**config.mk**
```make
export PLATFORM = ihp-sg13g2
export DESIGN_NAME = cmp_stream_pipe_flat
export DESIGN_NICKNAME = d
export VERILOG_FILES = /design/src/rtl/cmp_stream_pipe_if.sv /design/src/rtl/cmp_stream_pipe.sv /design/src/flat_wrapper.sv
export SDC_FILE = /design/constraint.sdc
export NUM_CORES = 1
export LEC_CHECK = 0
export BUFFER_PORTS_ARGS = -buffer_cell sg13g2_buf_2
export CAP_MARGIN = 20
export CORE_ASPECT_RATIO = 0.7
export CORE_MARGIN = 20
export CORE_UTILIZATION = 40
export CTS_BUF_LIST = sg13g2_buf_8 sg13g2_buf_16
export DETAILED_ROUTE_END_ITERATION = 10
export GPL_ROUTABILITY_DRIVEN = 0
export SLEW_MARGIN = 5
export SYNTH_ARGS = -nofsm -noshare
export SYNTH_HDL_FRONTEND = slang
export SYNTH_SLANG_ARGS = --single-unit
```
**constraint.sdc**
```tcl
create_clock -name clk -period 1.7 [get_ports clk]
set_input_delay 0.34 -clock clk [delete_from_list [all_inputs] [get_ports clk]]
set_output_delay 0.34 -clock clk [all_outputs]
set_load 0.01 [all_outputs]
```
**src/rtl/cmp_stream_pipe_if.sv**
```systemverilog
// Stream interface for cmp_stream_pipe: operand input channel, result output
// channel, counter clear and the three outcome tallies.
// master = operand source / result consumer / monitor, slave = the comparator.
interface cmp_stream_pipe_if #(
  parameter int WIDTH = 8,
  parameter int CNT_W = 16
);
  logic             in_valid;
  logic             in_ready;
  logic [WIDTH-1:0] a;
  logic [WIDTH-1:0] b;
  logic             out_valid;
  logic             out_ready;
  logic             g;
  logic             l;
  logic             clr;
  logic [CNT_W-1:0] g_cnt;
  logic [CNT_W-1:0] l_cnt;
  logic [CNT_W-1:0] eq_cnt;

  modport master (
    output in_valid, a, b, out_ready, clr,
    input  in_ready, out_valid, g, l, g_cnt, l_cnt, eq_cnt
  );

  modport slave (
    input  in_valid, a, b, out_ready, clr,
    output in_ready, out_valid, g, l, g_cnt, l_cnt, eq_cnt
  );
endinterface

```
**src/rtl/cmp_stream_pipe.sv**
```systemverilog
// cmp_stream_pipe: one-stage pipelined magnitude comparator with valid/ready
// flow control and saturating greater/less/equal tallies.
// Build option: define SIGNED_CMP_EN to compare a/b as two's complement;
// by default the operands are unsigned.
module cmp_stream_pipe #(
  parameter int WIDTH = 8,
  parameter int CNT_W = 16
) (
  input logic              clk,
  input logic              rst,
  cmp_stream_pipe_if.slave bus
);

  // Result encoding {g,l}: 10 = a>b, 01 = a<b, 00 = a==b; 11 is never produced.
  function automatic logic [1:0] cmp_fn(input logic [WIDTH-1:0] x,
                                        input logic [WIDTH-1:0] y);
`ifdef SIGNED_CMP_EN
    if ($signed(x) > $signed(y)) begin
      return 2'b10;
    end else if ($signed(x) < $signed(y)) begin
      return 2'b01;
    end else begin
      return 2'b00;
    end
`else
    if (x > y) begin
      return 2'b10;
    end else if (x < y) begin
      return 2'b01;
    end else begin
      return 2'b00;
    end
`endif
  endfunction

  // Increment that sticks at all-ones instead of wrapping.
  function automatic logic [CNT_W-1:0] sat_inc(input logic [CNT_W-1:0] c);
    if (c == {CNT_W{1'b1}}) begin
      return c;
    end else begin
      return c + CNT_W'(1);
    end
  endfunction

  logic             out_valid_q, out_valid_d;
  logic             g_q, g_d;
  logic             l_q, l_d;
  logic [CNT_W-1:0] g_cnt_q, g_cnt_d;
  logic [CNT_W-1:0] l_cnt_q, l_cnt_d;
  logic [CNT_W-1:0] eq_cnt_q, eq_cnt_d;
  logic             in_ready;
  logic             accept;
  logic [1:0]       cmp_res;

  // The stage can take a new pair when it is empty or its result leaves now.
  assign in_ready = !out_valid_q || bus.out_ready;
  assign accept   = bus.in_valid && in_ready;
  assign cmp_res  = cmp_fn(bus.a, bus.b);

  // Next-state for the result stage and the outcome counters.
  always_comb begin
    out_valid_d = out_valid_q;
    g_d         = g_q;
    l_d         = l_q;
    g_cnt_d     = g_cnt_q;
    l_cnt_d     = l_cnt_q;
    eq_cnt_d    = eq_cnt_q;

    if (accept) begin
      out_valid_d = 1'b1;
      g_d         = cmp_res[1];
      l_d         = cmp_res[0];
    end else if (bus.out_ready) begin
      out_valid_d = 1'b0;
    end else begin
      out_valid_d = out_valid_q;
    end

    // Clear wins over counting a pair accepted in the same cycle.
    if (bus.clr) begin
      g_cnt_d  = {CNT_W{1'b0}};
      l_cnt_d  = {CNT_W{1'b0}};
      eq_cnt_d = {CNT_W{1'b0}};
    end else if (accept) begin
      case (cmp_res)
        2'b10:   g_cnt_d  = sat_inc(g_cnt_q);
        2'b01:   l_cnt_d  = sat_inc(l_cnt_q);
        2'b00:   eq_cnt_d = sat_inc(eq_cnt_q);
        default: eq_cnt_d = eq_cnt_q;
      endcase
    end else begin
      g_cnt_d  = g_cnt_q;
      l_cnt_d  = l_cnt_q;
      eq_cnt_d = eq_cnt_q;
    end
  end

  // State registers; reset drops any held result and zeroes the tallies.
  always_ff @(posedge clk or posedge rst) begin
    if (rst) begin
      out_valid_q <= 1'b0;
      g_q         <= 1'b0;
      l_q         <= 1'b0;
      g_cnt_q     <= {CNT_W{1'b0}};
      l_cnt_q     <= {CNT_W{1'b0}};
      eq_cnt_q    <= {CNT_W{1'b0}};
    end else begin
      out_valid_q <= out_valid_d;
      g_q         <= g_d;
      l_q         <= l_d;
      g_cnt_q     <= g_cnt_d;
      l_cnt_q     <= l_cnt_d;
      eq_cnt_q    <= eq_cnt_d;
    end
  end

  assign bus.in_ready  = in_ready;
  assign bus.out_valid = out_valid_q;
  assign bus.g         = g_q;
  assign bus.l         = l_q;
  assign bus.g_cnt     = g_cnt_q;
  assign bus.l_cnt     = l_cnt_q;
  assign bus.eq_cnt    = eq_cnt_q;

endmodule

```
**src/flat_wrapper.sv**
```systemverilog
// flat-port wrapper written by rule: the top's interface ports become plain ports
module cmp_stream_pipe_flat 
#(
  parameter int WIDTH = 8,
  parameter int CNT_W = 16
)
  (clk, rst, bus_in_valid, bus_a, bus_b, bus_out_ready, bus_clr, bus_in_ready, bus_out_valid, bus_g, bus_l, bus_g_cnt, bus_l_cnt, bus_eq_cnt);
  cmp_stream_pipe_if #(.WIDTH(WIDTH), .CNT_W(CNT_W)) bus_i ();
  input logic clk;
  input logic rst;
  input wire logic [$bits(bus_i.in_valid)-1:0] bus_in_valid;
  input wire logic [$bits(bus_i.a)-1:0] bus_a;
  input wire logic [$bits(bus_i.b)-1:0] bus_b;
  input wire logic [$bits(bus_i.out_ready)-1:0] bus_out_ready;
  input wire logic [$bits(bus_i.clr)-1:0] bus_clr;
  output wire logic [$bits(bus_i.in_ready)-1:0] bus_in_ready;
  output wire logic [$bits(bus_i.out_valid)-1:0] bus_out_valid;
  output wire logic [$bits(bus_i.g)-1:0] bus_g;
  output wire logic [$bits(bus_i.l)-1:0] bus_l;
  output wire logic [$bits(bus_i.g_cnt)-1:0] bus_g_cnt;
  output wire logic [$bits(bus_i.l_cnt)-1:0] bus_l_cnt;
  output wire logic [$bits(bus_i.eq_cnt)-1:0] bus_eq_cnt;
  assign bus_i.in_valid = bus_in_valid;
  assign bus_i.a = bus_a;
  assign bus_i.b = bus_b;
  assign bus_i.out_ready = bus_out_ready;
  assign bus_i.clr = bus_clr;
  assign bus_in_ready = bus_i.in_ready;
  assign bus_out_valid = bus_i.out_valid;
  assign bus_g = bus_i.g;
  assign bus_l = bus_i.l;
  assign bus_g_cnt = bus_i.g_cnt;
  assign bus_l_cnt = bus_i.l_cnt;
  assign bus_eq_cnt = bus_i.eq_cnt;
  cmp_stream_pipe #(.WIDTH(WIDTH), .CNT_W(CNT_W)) u_core (.clk(clk), .rst(rst), .bus(bus_i));
endmodule
```
**ihp-sg13g2_excerpts/config.mk**
```make
# Some lines of ihp-sg13g2/config.mk
# The design's config.mk overrides what is set with ?=.
export DONT_USE_CELLS += \
sg13g2_lgcp_1 \
sg13g2_sighold \
sg13g2_slgcp_1 \
sg13g2_dfrbp_2
export IO_PLACER_V ?= Metal2
export IO_PLACER_H ?= Metal3
export MIN_ROUTING_LAYER    ?= Metal2
export MAX_ROUTING_LAYER    ?= Metal5
```
**ihp-sg13g2_excerpts/tech.lef**
```lef
# Some lines of ihp-sg13g2/lef/sg13g2_tech.lef
LAYER Metal2
  TYPE ROUTING ;
  DIRECTION VERTICAL ;
  PITCH 0.48 ;
  WIDTH 0.20 ;
END Metal2
LAYER Metal3
  TYPE ROUTING ;
  DIRECTION HORIZONTAL ;
  PITCH 0.42 ;
  WIDTH 0.20 ;
END Metal3
LAYER Metal4
  TYPE ROUTING ;
  DIRECTION VERTICAL ;
  PITCH 0.48 ;
  WIDTH 0.20 ;
END Metal4
LAYER Metal5
  TYPE ROUTING ;
  DIRECTION HORIZONTAL ;
  PITCH 0.42 ;
  WIDTH 0.20 ;
END Metal5
# Some lines of ihp-sg13g2/lef/sg13g2_stdcell.lef
SITE CoreSite
  CLASS CORE ;
  SIZE 0.48 BY 3.78 ;
END CoreSite
```
**ihp-sg13g2_excerpts/setRC.tcl**
```tcl
# Some lines of ihp-sg13g2/setRC.tcl
# Resistance in kohm and capacitance in pF, per um of wire. Final timing uses extracted values instead.
set_layer_rc -layer Metal2 -resistance 2.53519E-03 -capacitance 1.69121E-04
set_layer_rc -layer Metal3 -resistance 1.54329E-03 -capacitance 1.82832E-04
set_layer_rc -layer Metal4 -resistance 6.31424E-04 -capacitance 1.66454E-04
set_layer_rc -layer Metal5 -resistance 6.84051E-04 -capacitance 8.57431E-05
set_wire_rc -signal -resistance 2.07259E-03 -capacitance 1.73072E-04
set_wire_rc -clock -resistance 2.48603E-03 -capacitance 1.44812E-04
```
**ihp-sg13g2_excerpts/cells.lib**
```liberty
/* Parts of the Liberty data used for synthesis and timing (excerpt, values as in the source).
   Cells: for some kinds of gate, the type with the most total area after synthesis of the first
   run. It also covers part of the worst setup path after layout of the first run. Some of that
   path's arcs have their delay table, in full. Of an arc's conditions, only those that set its
   delay on the path are kept. Further tables are examples, with their first few index points only.
   Other cells, attributes and tables are omitted. */
/* ihp-sg13g2/lib/sg13g2_stdcell_typ_1p20V_25C.lib */
library (sg13g2_stdcell_typ_1p20V_25C) {
  delay_model : table_lookup;
  capacitive_load_unit (1,pf);
  leakage_power_unit : "1pW";
  time_unit : "1ns";
  voltage_unit : "1V";
  nom_temperature : 25;
  nom_voltage : 1.2;
  operating_conditions (sg13g2_stdcell_typ_1p20V_25C) {
    process : 1;
    temperature : 25;
    voltage : 1.2;
  }
  lu_table_template (TIMING_DELAY_7x7ds1) {
    variable_1 : input_net_transition;
    variable_2 : total_output_net_capacitance;
  }
  power_lut_template (passive_POWER_7x1ds1) {
    variable_1 : input_transition_time;
  }
  cell (sg13g2_dfrbpq_1) {
    area : 48.9888;
    cell_leakage_power : 510.516;
    pin (Q) {
      direction : "output";
      function : "IQ";
    }
    pin (CLK) {
      direction : "input";
      capacitance : 0.00276968;
      internal_power () {
        rise_power (passive_POWER_7x1ds1) {
          index_1 ("0.0186, 0.0966, 0.174");
          values ( \
            "0.0110468, 0.0106605, 0.0106869" \
          );
        }
      }
    }
    pin (D) {
      direction : "input";
      capacitance : 0.00141962;
    }
    pin (RESET_B) {
      direction : "input";
      capacitance : 0.00508666;
    }
    ff (IQ,IQN) {
      clear : "RESET_B'";
      clocked_on : "CLK";
      next_state : "D";
    }
  }
  cell (sg13g2_mux2_1) {
    area : 18.144;
    cell_leakage_power : 246.339;
    pin (X) {
      direction : "output";
      function : "(!S*A0)+(S*A1)";
    }
    pin (A0) {
      direction : "input";
      capacitance : 0.00278055;
    }
    pin (A1) {
      direction : "input";
      capacitance : 0.00288461;
    }
    pin (S) {
      direction : "input";
      capacitance : 0.00505031;
    }
  }
  cell (sg13g2_nand4_1) {
    area : 10.8864;
    cell_leakage_power : 91.5718;
    pin (Y) {
      direction : "output";
      function : "!(A*B*C*D)";
    }
    pin (A) {
      direction : "input";
      capacitance : 0.00287103;
    }
    pin (B) {
      direction : "input";
      capacitance : 0.00301034;
    }
    pin (C) {
      direction : "input";
      capacitance : 0.00302907;
    }
    pin (D) {
      direction : "input";
      capacitance : 0.00299934;
    }
  }
  cell (sg13g2_nor2_1) {
    area : 7.2576;
    cell_leakage_power : 82.9235;
    pin (Y) {
      direction : "output";
      function : "!(A+B)";
    }
    pin (A) {
      direction : "input";
      capacitance : 0.00304068;
    }
    pin (B) {
      direction : "input";
      capacitance : 0.00291906;
    }
  }
  cell (sg13g2_nor3_1) {
    area : 9.072;
    pin (Y) {
      direction : "output";
      function : "!(A+B+C)";
      timing () {
        related_pin : "A";
        timing_sense : negative_unate;
        timing_type : combinational;
        cell_rise (TIMING_DELAY_7x7ds1) {
          index_1 ("0.0186, 0.0966, 0.174, 0.3294, 0.6408, 1.263, 2.5074");
          index_2 ("0.001, 0.0234, 0.039, 0.0648, 0.108, 0.18, 0.3");
          values ( \
            "0.0767666, 0.275602, 0.412142, 0.637529, 1.01487, 1.64369, 2.69153", \
            "0.10234, 0.302984, 0.439952, 0.666129, 1.04405, 1.67329, 2.72087", \
            "0.117871, 0.324683, 0.461865, 0.68812, 1.06613, 1.6956, 2.74491", \
            "0.138629, 0.36402, 0.503558, 0.730314, 1.10864, 1.73853, 2.78774", \
            "0.162883, 0.429912, 0.579687, 0.813857, 1.19485, 1.82446, 2.87327", \
            "0.189889, 0.530382, 0.701577, 0.958264, 1.3575, 1.99605, 3.04455", \
            "0.23146, 0.67351, 0.885641, 1.18532, 1.63072, 2.31122, 3.38852" \
          );
        }
      }
    }
    pin (A) {
      direction : "input";
      capacitance : 0.00301098;
    }
    pin (B) {
      direction : "input";
      capacitance : 0.00302226;
    }
    pin (C) {
      direction : "input";
      capacitance : 0.00289876;
    }
  }
  cell (sg13g2_xnor2_1) {
    area : 14.5152;
    cell_leakage_power : 194.767;
    pin (Y) {
      direction : "output";
      function : "!(A^B)";
      timing () {
        related_pin : "B";
        timing_sense : positive_unate;
        timing_type : combinational;
        when : "A";
        cell_rise (TIMING_DELAY_7x7ds1) {
          index_1 ("0.0186, 0.0966, 0.174, 0.3294, 0.6408, 1.263, 2.5074");
          index_2 ("0.001, 0.0234, 0.039, 0.0648, 0.108, 0.18, 0.3");
          values ( \
            "0.0680719, 0.134896, 0.177704, 0.248856, 0.36832, 0.567506, 0.899342", \
            "0.100331, 0.168662, 0.211868, 0.283028, 0.402285, 0.601294, 0.933372", \
            "0.121679, 0.190904, 0.234317, 0.305513, 0.424818, 0.623668, 0.955764", \
            "0.151833, 0.223555, 0.266759, 0.337825, 0.457747, 0.656362, 0.988317", \
            "0.193827, 0.272249, 0.315637, 0.386263, 0.505466, 0.704191, 1.03646", \
            "0.248798, 0.339586, 0.384086, 0.45566, 0.573466, 0.77121, 1.1025", \
            "0.320612, 0.432492, 0.480335, 0.552726, 0.672576, 0.87284, 1.20327" \
          );
        }
      }
    }
    pin (A) {
      direction : "input";
      capacitance : 0.00562179;
    }
    pin (B) {
      direction : "input";
      capacitance : 0.00508831;
    }
  }
}
```
# Word level (Yosys, flattened, before mapping)
# Index checks and enable logic that the tools add are counted.
[word_totals]
regBits = 51
inputBits = 21
out_inout_bits = 52
wordCells = 47
[classes]
n_addsub = 3
n_lt_le_gt_ge = 2
n_eq_ne = 8
muxes = 16
reduce_logical = 12
[ops]
columns = ["cell", "n"]
rows = [
  ["two-way mux 16 bit", 12],
  ["adder 16 x 1 -> 16 bit, second input constant", 3],
  ["equality test 16 bit, second input constant", 3],
  ["nonzero test 2 bit", 5],
  ["AND reduction 3 bit", 3],
  ["> comparator 8 bit", 1],
  ["less-than comparator 8 bit", 1],
  ["inequality test 2 bit, second input constant", 3],
  ["two-way mux 1 bit", 3],
  ["equality test 2 x 1 -> 1 bit, second input constant", 1],
  ["equality test 2 bit, second input constant", 1],
  ["zero test 2 bit", 1],
  ["two-way mux 2 bit", 1],
  ["logical AND 1 bit", 1],
  ["zero test 1 bit", 1],
  ["logical OR 1 bit", 1],
]

# Logic depth before layout (Yosys ltp)
# Gate-level depths: netlist of the first run.
[depth]
word_depth = 7
ltp_mapped = 8
ltp_nobuf = 6

# Least setup slack after synthesis of the first run
# Ideal clock, no wire load.
[synth_path]
path_type = "input to register"
start = "in bus_a[7]"
end = "reg u_core.g_cnt_q[4], in the netlist u_core.bus.g_cnt[4]"
setup_ps = 122
arrival_ps = 1357
t_required_ps = 1578
slack_ps = 222
stages = 7
path_buffers = 1
cell_sequence = "xnor2_1 -> nand4_1 -> a21o_1 -> a221oi_1 -> buf_2 -> and4_1 -> mux2_1"
[synth_between]
elab_chain_cells = 6
elab_cells_between_ends = 7
cone_classes = "order compare (2); eq/ne (1); mux (2); reduce/logical (2)"
[synth_lines]
columns = ["element", "line_no", "source"]
rows = [
  ["start, declared", "flat_wrapper.sv:12", "input wire logic [$bits(bus_i.a)-1:0] bus_a;"],
  ["less-than comparator 8 bit", "cmp_stream_pipe.sv:28", "end else if (x < y) begin"],
  ["two-way mux 1 bit", "cmp_stream_pipe.sv:28", ""],
  ["two-way mux 2 bit *", "cmp_stream_pipe.sv:26", "if (x > y) begin"],
  ["equality test 2 bit *", "n/a", ""],
  ["nonzero test 2 bit (no source line) *", "n/a", ""],
  ["AND reduction 3 bit (no source line) *", "n/a", ""],
  ["end signal, assigned", "cmp_stream_pipe.sv:104", "g_cnt_q <= {CNT_W{1'b0}};"],
  ["end signal, assigned", "cmp_stream_pipe.sv:111", "g_cnt_q <= g_cnt_d;"],
  ["end, declared", "cmp_stream_pipe.sv:48", "logic [CNT_W-1:0] g_cnt_q, g_cnt_d;"],
]
# Every way passes the cells marked *; elsewhere a longest branch is shown, timed or not.
# A chain may end at the register's enable or synchronous reset.

# Final worst setup path of the first run
[layout_path]
start = "in bus_b[7]"
end = "reg u_core.eq_cnt_q[5], in the netlist u_core.bus.eq_cnt[5]"
[layout_between]
elab_chain_cells = 6
elab_cells_between_ends = 7
cone_classes = "order compare (2); mux (2); reduce/logical (3)"
[layout_lines]
columns = ["element", "line_no", "source"]
rows = [
  ["start, declared", "flat_wrapper.sv:13", "input wire logic [$bits(bus_i.b)-1:0] bus_b;"],
  ["less-than comparator 8 bit", "cmp_stream_pipe.sv:28", ""],
  ["two-way mux 1 bit", "cmp_stream_pipe.sv:28", ""],
  ["two-way mux 2 bit *", "cmp_stream_pipe.sv:26", ""],
  ["zero test 2 bit *", "n/a", ""],
  ["nonzero test 2 bit (no source line) *", "n/a", ""],
  ["AND reduction 3 bit (no source line) *", "n/a", ""],
  ["end signal, assigned", "cmp_stream_pipe.sv:106", "eq_cnt_q <= {CNT_W{1'b0}};"],
  ["end signal, assigned", "cmp_stream_pipe.sv:113", "eq_cnt_q <= eq_cnt_d;"],
  ["end, declared", "cmp_stream_pipe.sv:50", "logic [CNT_W-1:0] eq_cnt_q, eq_cnt_d;"],
]
# Marks and branches as above.

# Cells and area after synthesis of the first run, for the excerpt's cell types
[synth_cell_usage]
columns = ["lib_cell", "n", "area_um2"]
rows = [
  ["dfrbpq_1", 51, 2498.4],
  ["mux2_1", 16, 290.3],
  ["nor2_1", 38, 275.8],
  ["xnor2_1", 17, 246.8],
  ["nand4_1", 22, 239.5],
  ["nor3_1", 10, 90.7],
  ["types not in the excerpt (24)", 201, 1921.4],
  ["all cells", 355, 5562.9],
]

# Slew, load and delay along the final worst setup path of the first run
# Extracted parasitics: loads include the wires, and delays are computed at the effective capacitance, not at the whole load.
[layout_launch]
path_type = "input to register"
input_arrival_ns = 0.3400
[layout_path_arcs]
columns = ["lib_cell", "pins", "edge_in_out", "input_wire_delay_ns", "input_transition_ns", "load_pF", "cell_delay_ns"]
rows = [
  ["buf_2", "A -> X", "rise -> rise", 0.0000, 0.0001, 0.0149, 0.0684],
  ["xnor2_1", "B -> Y", "rise -> rise", 0.0001, 0.0400, 0.0040, 0.0860],
  ["nand4_1", "B -> Y", "rise -> fall", 0.0000, 0.0652, 0.0101, 0.1601],
  ["buf_1", "A -> X", "fall -> fall", 0.0001, 0.1432, 0.0100, 0.1205],
  ["or4_1", "C -> X", "fall -> fall", 0.0001, 0.0427, 0.0474, 0.3217],
  ["buf_1", "A -> X", "fall -> fall", 0.0019, 0.1723, 0.0202, 0.1546],
  ["nor3_1", "A -> Y", "fall -> rise", 0.0002, 0.0732, 0.0067, 0.1453],
  ["xnor2_1", "B -> Y", "rise -> rise", 0.0001, 0.1232, 0.0035, 0.1152],
  ["nor2_1", "B -> Y", "rise -> fall", 0.0000, 0.0747, 0.0017, 0.0394],
]
[layout_capture]
arrival_ns = 1.5537
t_required_ns = 1.7585
slack_ns = 0.2048

==> results.json, run 1 <==
{
  "outcome": "finished, final reports clean",
  "critical_path.reg2reg.endpoint": "u_core.bus.l_cnt[11]",
  "worst_pin_slew_ns": 0.373,
  "root_buffer": "sg13g2_buf_8",
  "width_of_the_chip_um": 181,
  "multi_input_area_mm2": 0.00281,
  "core_area_mm2": 0.0133,
  "cts_buffers": 9,
  "cts.sink_count": 51,
  "drt_iter0_markers": 145,
  "netlist_instances": 355,
  "finalCriticalPeriod_ns": 1.50,
  "grt_first_pass_wirelength_um": 18200,
  "pwr_density_cell_mw_per_mm2": 379,
  "worst_setup_path_startpoint": "bus_b[7]",
  "area.sequential_mm2": 0.00250,
  "layout-drive-gt1-share_pct": 19.5,
  "place.detailed.hpwl_um": 9130,
  "worstPathArrival_ns": 1.55,
  "worstSetupPathType": "primary input to flip-flop",
  "p_leak_nw": 441,
  "finalNetCount": 484,
  "synth_fp_nets": 376,
  "full_die_area_mm2": 0.0251,
  "synth_area_mm2": 0.00556,
  "rows": 25,
  "synthToLayoutAreaGrowth_pct": 19.6,
  "mapped_avg_cell_area_um2": 15.7,
  "cp-start-kind": "primary input",
  "setup_tns_ns": 0,
  "post-place-cells": 452,
  "grt_antenna_before_repair": 0,
  "die_h_um": 139,
  "ir_drop_uv": 5010,
  "synth_sequential_area_ratio_pct": 44.9,
  "maxSlewViolCount": 0,
  "final.fill_count": 796,
  "clk-insertion-delay-late_ns": 0.17,
  "drt-pass1-iter-count": 4,
  "max_cap_viols": 0,
  "clockBufferDepth": 2,
  "avgRoutedWirePerCell_um": 24.4,
  "detailroute.via_count": 2821,
  "endpoint": "u_core.bus.eq_cnt[5]",
  "post_cts_resized": 0,
  "cts_setup_buffers": 0,
  "start_util_pct": 41.9,
  "grt_setup_unrepaired": "no",
  "count_of_h_tree_levels_built_during_cts": 3,
  "fmax_mhz": 669,
  "path_max_fanout": 8,
  "fin_worst_skew_ns": 0.00314,
  "hold_buffers": 0,
  "number_of_synthesized_register_bits": 51,
  "vias_per_cell": 6.05,
  "global_router_s_overall_resource_usage_pct": 6.21,
  "fanout_violations": 0,
  "setup.worst_path.end_class": "flip-flop",
  "layout_worst_path_cycle_share_pct": 88.0,
  "overflow": 0,
  "grt_max_degree": 9,
  "synth.lib_cells_used.distinct": 30,
  "reg2reg_setup_slack_ns": 0.26,
  "timing.rr.start": "u_core.bus.l_cnt[2]",
  "taps": 0,
  "number_of_global_route_vias_before_repair": 2952,
  "drc_errors": 0,
  "worstPathRequired_ns": 1.76,
  "route.antenna.remaining_nets": 0,
  "relSlewSlack_pct": 85.1,
  "hold_path.class": "flip-flop to flip-flop",
  "worstRegToRegCells": 7,
  "cts_tree": "built",
  "detail_route.wirelength_um": 11400,
  "diodes": 0,
  "buffer_ports.inserted": 72,
  "setup_viol": 0,
  "cts.clk_slew.worst_paths_ns": 0.03,
  "final-hold-violation-count": 0,
  "fin_cells": 466,
  "design.portCount": 73,
  "yosysWarningCount": 1
}
-- report_power, final --
group          switching, mW  internal [mW]  total, mW
logic                  0.105         0.0686      0.174
registers            0.00654           1.64       1.65
clock network          0.300          0.399      0.699
total                  0.412           2.11       2.52
-- placed cells by master (no fill, tap or decap) --
master           count
sg13g2_buf_2        78
sg13g2_dfrbpq_1     51
sg13g2_nor2_1       38
sg13g2_buf_1        37
sg13g2_a21oi_1      25
sg13g2_inv_1        24
sg13g2_nand3_1      24
sg13g2_nand4_1      22
sg13g2_xnor2_1      17
sg13g2_nor2b_1      16
sg13g2_mux2_1       16
sg13g2_nand2_1      14
sg13g2_and4_1       12
sg13g2_o21ai_1      12
sg13g2_and2_1       11
sg13g2_nand2b_1     10
sg13g2_nor3_1       10
sg13g2_buf_8        10
sg13g2_or3_1         9
sg13g2_a21o_1        6
sg13g2_and3_1        6
sg13g2_a221oi_1      5
sg13g2_nor4_1        5
sg13g2_or2_1         2
sg13g2_nand2b_2      1
sg13g2_or4_1         1
sg13g2_nor3_2        1
sg13g2_nand3b_1      1
sg13g2_nor4_2        1
sg13g2_a22oi_1       1
-- cells by family (layout without fill, tap and decap cells) --
family | count (synthesis) | in the layout | synth area share, %
muxes | 16 | 16 | 5.22
AOI/OAI and AO/OA | 49 | 49 | 8.90
xor gates and xnor gates | 17 | 17 | 4.44
buffers and inverters | 38 | 149 | 4.57
DFF | 51 | 51 | 44.9
and+or+nand+nor | 184 | 184 | 32.0
-- synth_stat cells (all sizes together) --
library cell | number | area [µm²]
dfrbpq | 51 | 2500
nor2 | 38 | 276
a21oi | 25 | 227
nand3 | 24 | 218
nand4 | 22 | 240
buf | 19 | 151
inv | 19 | 103
xnor2 | 17 | 247
mux2 | 16 | 290
nor2b | 16 | 145
nand2 | 14 | 102
and4 | 12 | 174
o21ai | 12 | 109
and2 | 11 | 99.8
nand2b | 11 | 105
nor3 | 11 | 107
or3 | 9 | 114
a21o | 6 | 76.2
and3 | 6 | 76.2
nor4 | 6 | 76.2
a221oi | 5 | 72.6
or2 | 2 | 18.1
a22oi | 1 | 10.8
nand3b | 1 | 12.7
or4 | 1 | 14.5
-- layer usage --
layer   GRT usage [%]  wire [µm]  up-vias
Metal1              -          -     1517
Metal3           11.2       5740       26
Metal5              0          0        -
Metal2           13.9       5570     1278
Metal4              0         67        0
-- through the flow --
step           utilization [%]  power [mW]  hold slack (ns)  instance area (µm²)  setup slack (ns)
5_1_grt                   50.0        2.60            0.322                 6650             0.118
3_5_place_dp              48.2        1.84            0.294                 6410            0.0105
4_1_cts                   50.0        2.54            0.303                 6650             0.207
6_report                  50.0        2.52            0.295                 6650             0.205
3_3_place_gp              48.2        1.83            0.277                 6410            0.0570
2_1_floorplan                -        1.76            0.287                 5560             0.222
-- flip-flops by register name, summed over array words and instances, names as in the netlist --
name and count:
u_core.bus.eq_cnt 16, u_core.bus.l_cnt 16, u_core.bus.l 1, u_core.bus.g 1, u_core.bus.out_valid 1, u_core.bus.g_cnt 16
-- worst min path at each step --
stage | from | to | slack [ns] | cells after the start
3_3_place_gp | u_core.bus.l | u_core.bus.l | 0.28 | 2
5_1_grt | u_core.bus.l | u_core.bus.l | 0.32 | 2
3_5_place_dp | u_core.bus.l | u_core.bus.l | 0.29 | 2
4_1_cts | u_core.bus.l | u_core.bus.l | 0.30 | 2
6_report | u_core.bus.l | u_core.bus.l | 0.29 | 2
2_1_floorplan | u_core.bus.l | u_core.bus.l | 0.29 | 2
-- critical path, stage by stage --
cell	delay [ns]
sg13g2_buf_2	0.07
sg13g2_xnor2_1	0.09
sg13g2_nand4_1	0.16
sg13g2_buf_1	0.12
sg13g2_or4_1	0.32
sg13g2_buf_1	0.15
sg13g2_nor3_1	0.15
sg13g2_xnor2_1	0.12
sg13g2_nor2_1	0.04
-- cell type report --
class,count,area share [%]
sequential,51,37.6
clock inverter,5,0.409
clock buffer,9,3.19
inverter,19,1.55
multi-input combinational,266,42.3
timing repair buffer,116,15.0
Power figures use the tool's default switching activity.
==> run 2: changes to the inputs <==
--- a/config.mk
+++ b/config.mk
@@ -7,12 +7,12 @@
 export LEC_CHECK = 0
 export BUFFER_PORTS_ARGS = -buffer_cell sg13g2_buf_2
 export CAP_MARGIN = 20
-export CORE_ASPECT_RATIO = 0.7
 export CORE_MARGIN = 20
-export CORE_UTILIZATION = 40
+export CORE_UTILIZATION = 56
 export CTS_BUF_LIST = sg13g2_buf_8 sg13g2_buf_16
 export DETAILED_ROUTE_END_ITERATION = 10
 export GPL_ROUTABILITY_DRIVEN = 0
+export PLACE_DENSITY_LB_ADDON = 0.25
 export SLEW_MARGIN = 5
 export SYNTH_ARGS = -nofsm -noshare
 export SYNTH_HDL_FRONTEND = slang
==> results.json, run 2 (synthesis results as in run 1) <==
{
  "fin_worst_skew_ns": 0.00266,
  "detail_route.wirelength_um": 10900,
  "worstPathBufferInverterCount": 0,
  "global_router_s_overall_resource_usage_pct": 7.76,
  "overflow": 0,
  "detailroute.via_count": 2781,
  "width_of_the_chip_um": 140,
  "start_util_pct": 59.2,
  "layout_common_cells": "sg13g2_buf_2, sg13g2_dfrbpq_1, sg13g2_nor2_1, sg13g2_buf_1, sg13g2_a21oi_1",
  "root_buffer": "sg13g2_buf_8",
  "power_frac_seq_pct": 65.6,
  "worstPathArrival_ns": 1.62,
  "grt_max_degree": 9,
  "cts_buffers": 9,
  "preCtsSetupSlack_ns": 0.0221,
  "die_h_um": 140,
  "fin_cells": 462,
  "critical_path.top_delay_family": "simple AND/OR/NAND/NOR gates",
  "clock_power_share_pct": 27.9,
  "taps": 0,
  "place.detailed.hpwl_um": 8840,
  "total_power_mw": 2.51,
  "finalNetCount": 480,
  "relSlewSlack_pct": 86.3,
  "internal_power_mw": 2.10,
  "drt-pass1-iter-count": 4,
  "cts_tree": "built",
  "most_frequent_standard_cell_in_the_layout_excluding_fill_and_tap_cells": "sg13g2_buf_2",
  "pwr_density_cell_mw_per_mm2": 381,
  "p_leak_nw": 207,
  "power_switching_share_pct": 16.3,
  "outcome": "finished, final reports clean",
  "route.antenna.remaining_nets": 0,
  "post_cts_resized": 0,
  "design.portCount": 73,
  "final-hold-violation-count": 0,
  "core_area_mm2": 0.00939,
  "p_switching_mw": 0.411,
  "avgRoutedWirePerCell_um": 23.6,
  "share_of_the_core_filled_with_cells_in_the_final_layout_pct": 70.3,
  "layout-drive-gt1-share_pct": 18.8,
  "worstPathRequired_ns": 1.75,
  "timing.critical_path.slowest_stage_cell": "sg13g2_nor4_2",
  "grt_setup_unrepaired": "no",
  "critical_path.most_common_cell": "sg13g2_nand4_1",
  "buffer_ports.inserted": 72,
  "vias_per_cell": 6.02,
  "hold_path.class": "flip-flop to flip-flop",
  "cts.clk_slew.worst_paths_ns": 0.03,
  "count_of_h_tree_levels_built_during_cts": 3,
  "full_die_area_mm2": 0.0195,
  "grt_antenna_before_repair": 0,
  "drc_errors": 0,
  "maxSlewViolCount": 0,
  "fanout_violations": 0,
  "path_max_fanout": 7,
  "grt_first_pass_wirelength_um": 17400,
  "setup_viol": 0,
  "clk-insertion-delay-late_ns": 0.17,
  "max_cap_viols": 0,
  "cts.sink_count": 51,
  "diodes": 0,
  "layout_worst_path_cycle_share_pct": 92.1,
  "hold_buffers": 0,
  "setup.worst_path.end_class": "flip-flop",
  "cts_setup_buffers": 0,
  "ir_drop_uv": 3620,
  "post-place-cells": 448,
  "rows": 25,
  "number_of_global_route_vias_before_repair": 2768,
  "cp-start-kind": "flip-flop",
  "cpPeakStageDelay_ns": 0.31,
  "synthToLayoutAreaGrowth_pct": 18.7,
  "power_frac_comb_pct": 6.6,
  "worst_pin_slew_ns": 0.343,
  "fmax_mhz": 638,
  "post-route-worst-setup-slack_ns": 0.134,
  "holdWs_ns": 0.297,
  "crit_chain": "and4_1, nand4_1, nor4_2, nand4_1, or3_1, a21oi_1",
  "setup_tns_ns": 0,
  "drt_iter0_markers": 150,
  "detailed_place.area_mm2": 0.00636,
  "worstSetupPathType": "flip-flop to flip-flop",
  "finalCriticalPeriod_ns": 1.57,
  "clockBufferDepth": 2,
  "design_area_mm2": 0.00660
}
==> run 2: final timing paths <==
path | cells after the start | slack, ns | end | startpoint
max | 6 | 0.13 | u_core.bus.l_cnt[13] | u_core.bus.l_cnt[2]
min | 2 | 0.30 | u_core.bus.l | u_core.bus.l
max reg2reg | 6 | 0.13 | u_core.bus.l_cnt[13] | u_core.bus.l_cnt[2]
min reg2reg | 2 | 0.30 | u_core.bus.l | u_core.bus.l
max in group asynchronous | 4 | 0.78 | u_core.bus.eq_cnt[1] | rst
min in group asynchronous | 2 | 0.46 | u_core.bus.out_valid | rst
==> run 2: cell type report <==
cell class	count	area [µm²]
fill	462	2790
timing repair buffer	112	949
sequential	51	2500
inverter	19	103
multi-input combinational	266	2810
clock buffer	9	212
clock inverter	5	27.2
==> run 2: worst register-to-register path, stage delays in order (launching register included) <==
cell,delay (ns)
sg13g2_dfrbpq_1,0.22
sg13g2_and4_1,0.21
sg13g2_nand4_1,0.21
sg13g2_nor4_2,0.31
sg13g2_nand4_1,0.24
sg13g2_or3_1,0.17
sg13g2_a21oi_1,0.07
==> run 2: power groups by stage <==
stage / Clock, mW / Sequential [mW] / Combinational [mW]
finish: 0.700 / 1.65 / 0.165
CTS: 0.717 / 1.65 / 0.166
global route: 0.756 / 1.65 / 0.184
floorplan: 0 / 1.67 / 0.0953
detailed placement: 0 / 1.66 / 0.165
global placement: 0 / 1.66 / 0.161
==> run 2: metal layers <==
| layer | routed length (µm) | vias to the layer above | part of all wire [%] | GRT usage [%] |
|---|---|---|---|---|
| Metal1 | - | 1509 | - | - |
| Metal2 | 5850 | 1217 | 54 | 20.4 |
| Metal3 | 4670 | 55 | 43 | 11.5 |
| Metal4 | 366 | 0 | 3.4 | 0.264 |
| Metal5 | 0 | - | 0 | 0 |
==> run 3: changes to the inputs <==
--- a/config.mk
+++ b/config.mk
@@ -7,6 +7,7 @@
 export LEC_CHECK = 0
 export BUFFER_PORTS_ARGS = -buffer_cell sg13g2_buf_2
 export CAP_MARGIN = 20
+export CORE_ASPECT_RATIO = 0.9
 export CORE_MARGIN = 20
 export CORE_UTILIZATION = 56
 export CTS_BUF_LIST = sg13g2_buf_8 sg13g2_buf_16
==> results.json, run 3 (synthesis results as in run 1) <==
{
  "taps": 0,
  "hold-path-cell-count": 2,
  "route.antenna.remaining_nets": 0,
  "ir_drop_uv": 5980,
  "global_router_s_overall_resource_usage_pct": 8.05,
  "design.portCount": 73,
  "reg2reg_setup_slack_ns": 0.24,
  "outcome": "finished, final reports clean",
  "layout_common_cells": "sg13g2_buf_2, sg13g2_dfrbpq_1, sg13g2_buf_1, sg13g2_nor2_1, sg13g2_a21oi_1",
  "post-place-cells": 450,
  "grt_setup_unrepaired": "no",
  "setup.worst_path.end_class": "flip-flop",
  "dr_wl_metal3_um": 5090,
  "cts.clk_slew.worst_paths_ns": 0.03,
  "pwr_density_cell_mw_per_mm2": 379,
  "cts_tree": "built",
  "diodes": 0,
  "core_area_mm2": 0.00949,
  "worst_pin_slew_ns": 0.325,
  "grt_max_degree": 9,
  "post_cts_resized": 0,
  "most_frequent_standard_cell_in_the_layout_excluding_fill_and_tap_cells": "sg13g2_buf_2",
  "detailroute.via_count": 2872,
  "fin_cells": 464,
  "worstPathRequired_ns": 1.76,
  "finalCriticalPeriod_ns": 1.52,
  "grt_first_pass_wirelength_um": 18100,
  "layout_worst_path_cycle_share_pct": 89.3,
  "setup_tns_ns": 0,
  "cts_setup_buffers": 0,
  "avgRoutedWirePerCell_um": 24.3,
  "maxSlewViolCount": 0,
  "cts.sink_count": 51,
  "max_cap_viols": 0,
  "cts_buffers": 9,
  "clockBufferDepth": 2,
  "fin_worst_skew_ns": 0.00406,
  "place.detailed.hpwl_um": 9150,
  "path_max_fanout": 8,
  "worstRegToRegCells": 7,
  "fmax_mhz": 659,
  "start_util_pct": 58.6,
  "width_of_the_chip_um": 145,
  "drt-pass1-iter-count": 4,
  "fanout_violations": 0,
  "hold_buffers": 0,
  "count_of_h_tree_levels_built_during_cts": 3,
  "vias_per_cell": 6.19,
  "worstPathArrival_ns": 1.58,
  "layout-drive-gt1-share_pct": 18.8,
  "final-hold-violation-count": 0,
  "full_die_area_mm2": 0.0195,
  "setup_viol": 0,
  "root_buffer": "sg13g2_buf_8",
  "hold_path.class": "flip-flop to flip-flop",
  "synthToLayoutAreaGrowth_pct": 19.2,
  "share_of_the_core_filled_with_cells_in_the_final_layout_pct": 69.8,
  "rows": 24,
  "metal4_wirelength_um": 291,
  "drc_errors": 0,
  "drt_iter0_markers": 157,
  "grt_antenna_before_repair": 0,
  "p_leak_nw": 211,
  "cp-start-kind": "primary input",
  "overflow": 0,
  "finalNetCount": 482,
  "buffer_ports.inserted": 72,
  "die_h_um": 135,
  "worstSetupPathType": "primary input to flip-flop",
  "number_of_global_route_vias_before_repair": 2944,
  "clk-insertion-delay-late_ns": 0.18,
  "detail_route.wirelength_um": 11300,
  "wl_metal2_um": 5920,
  "relSlewSlack_pct": 87.0
}
-- run 3: path summary, 6_finish.rpt --
path,from,endpoint
worst max-delay path,bus_b[7],u_core.bus.g_cnt[4]
worst min-delay path,u_core.bus.l,u_core.bus.l
worst max register to register,u_core.bus.eq_cnt[4],u_core.bus.eq_cnt[7]
worst min register to register,u_core.bus.l,u_core.bus.l
max in group asynchronous,rst,u_core.bus.l_cnt[10]
min in group asynchronous,rst,u_core.bus.eq_cnt[4]
-- run 3: power by group --
part / switching, mW / internal (mW)
registers: 0.00803 / 1.64
clock network: 0.297 / 0.398
logic: 0.105 / 0.0663
-- run 3: worst max-delay path: stages --
cell,delay [ns]
sg13g2_buf_2,0.07
sg13g2_xnor2_1,0.09
sg13g2_nand4_1,0.16
sg13g2_a21o_1,0.20
sg13g2_a221oi_1,0.17
sg13g2_buf_1,0.19
sg13g2_and4_1,0.20
sg13g2_mux2_1,0.15
-- run 3: routing by layer --
metal / part of all wire [%] / GRT usage (%)
Metal5: 0 / 0
Metal4: 2.6 / 0
Metal3: 45 / 12.7
Metal2: 52 / 20.6
-- run 3: final cells by class --
cell class	count	area, µm²
repair buffers	114	978
clock inverters	5	27.2
multi-input cells	266	2810
inverters	19	103
flip-flops and latches	51	2500
fillers	478	2860
clock buffers	9	212
-- run 3: through the flow --
| stage | power (mW) | setup slack [ns] | cell area [µm²] | hold slack, ns |
|---|---|---|---|---|
| 3_5_place_dp | 1.84 | 0.0304 | 6390 | 0.291 |
| 6_report | 2.52 | 0.183 | 6630 | 0.298 |
| 2_1_floorplan | 1.76 | 0.222 | 5560 | 0.287 |
| 3_3_place_gp | 1.83 | 0.0859 | 6390 | 0.292 |
| 5_1_grt | 2.58 | 0.0781 | 6630 | 0.321 |
| 4_1_cts | 2.52 | 0.220 | 6630 | 0.300 |
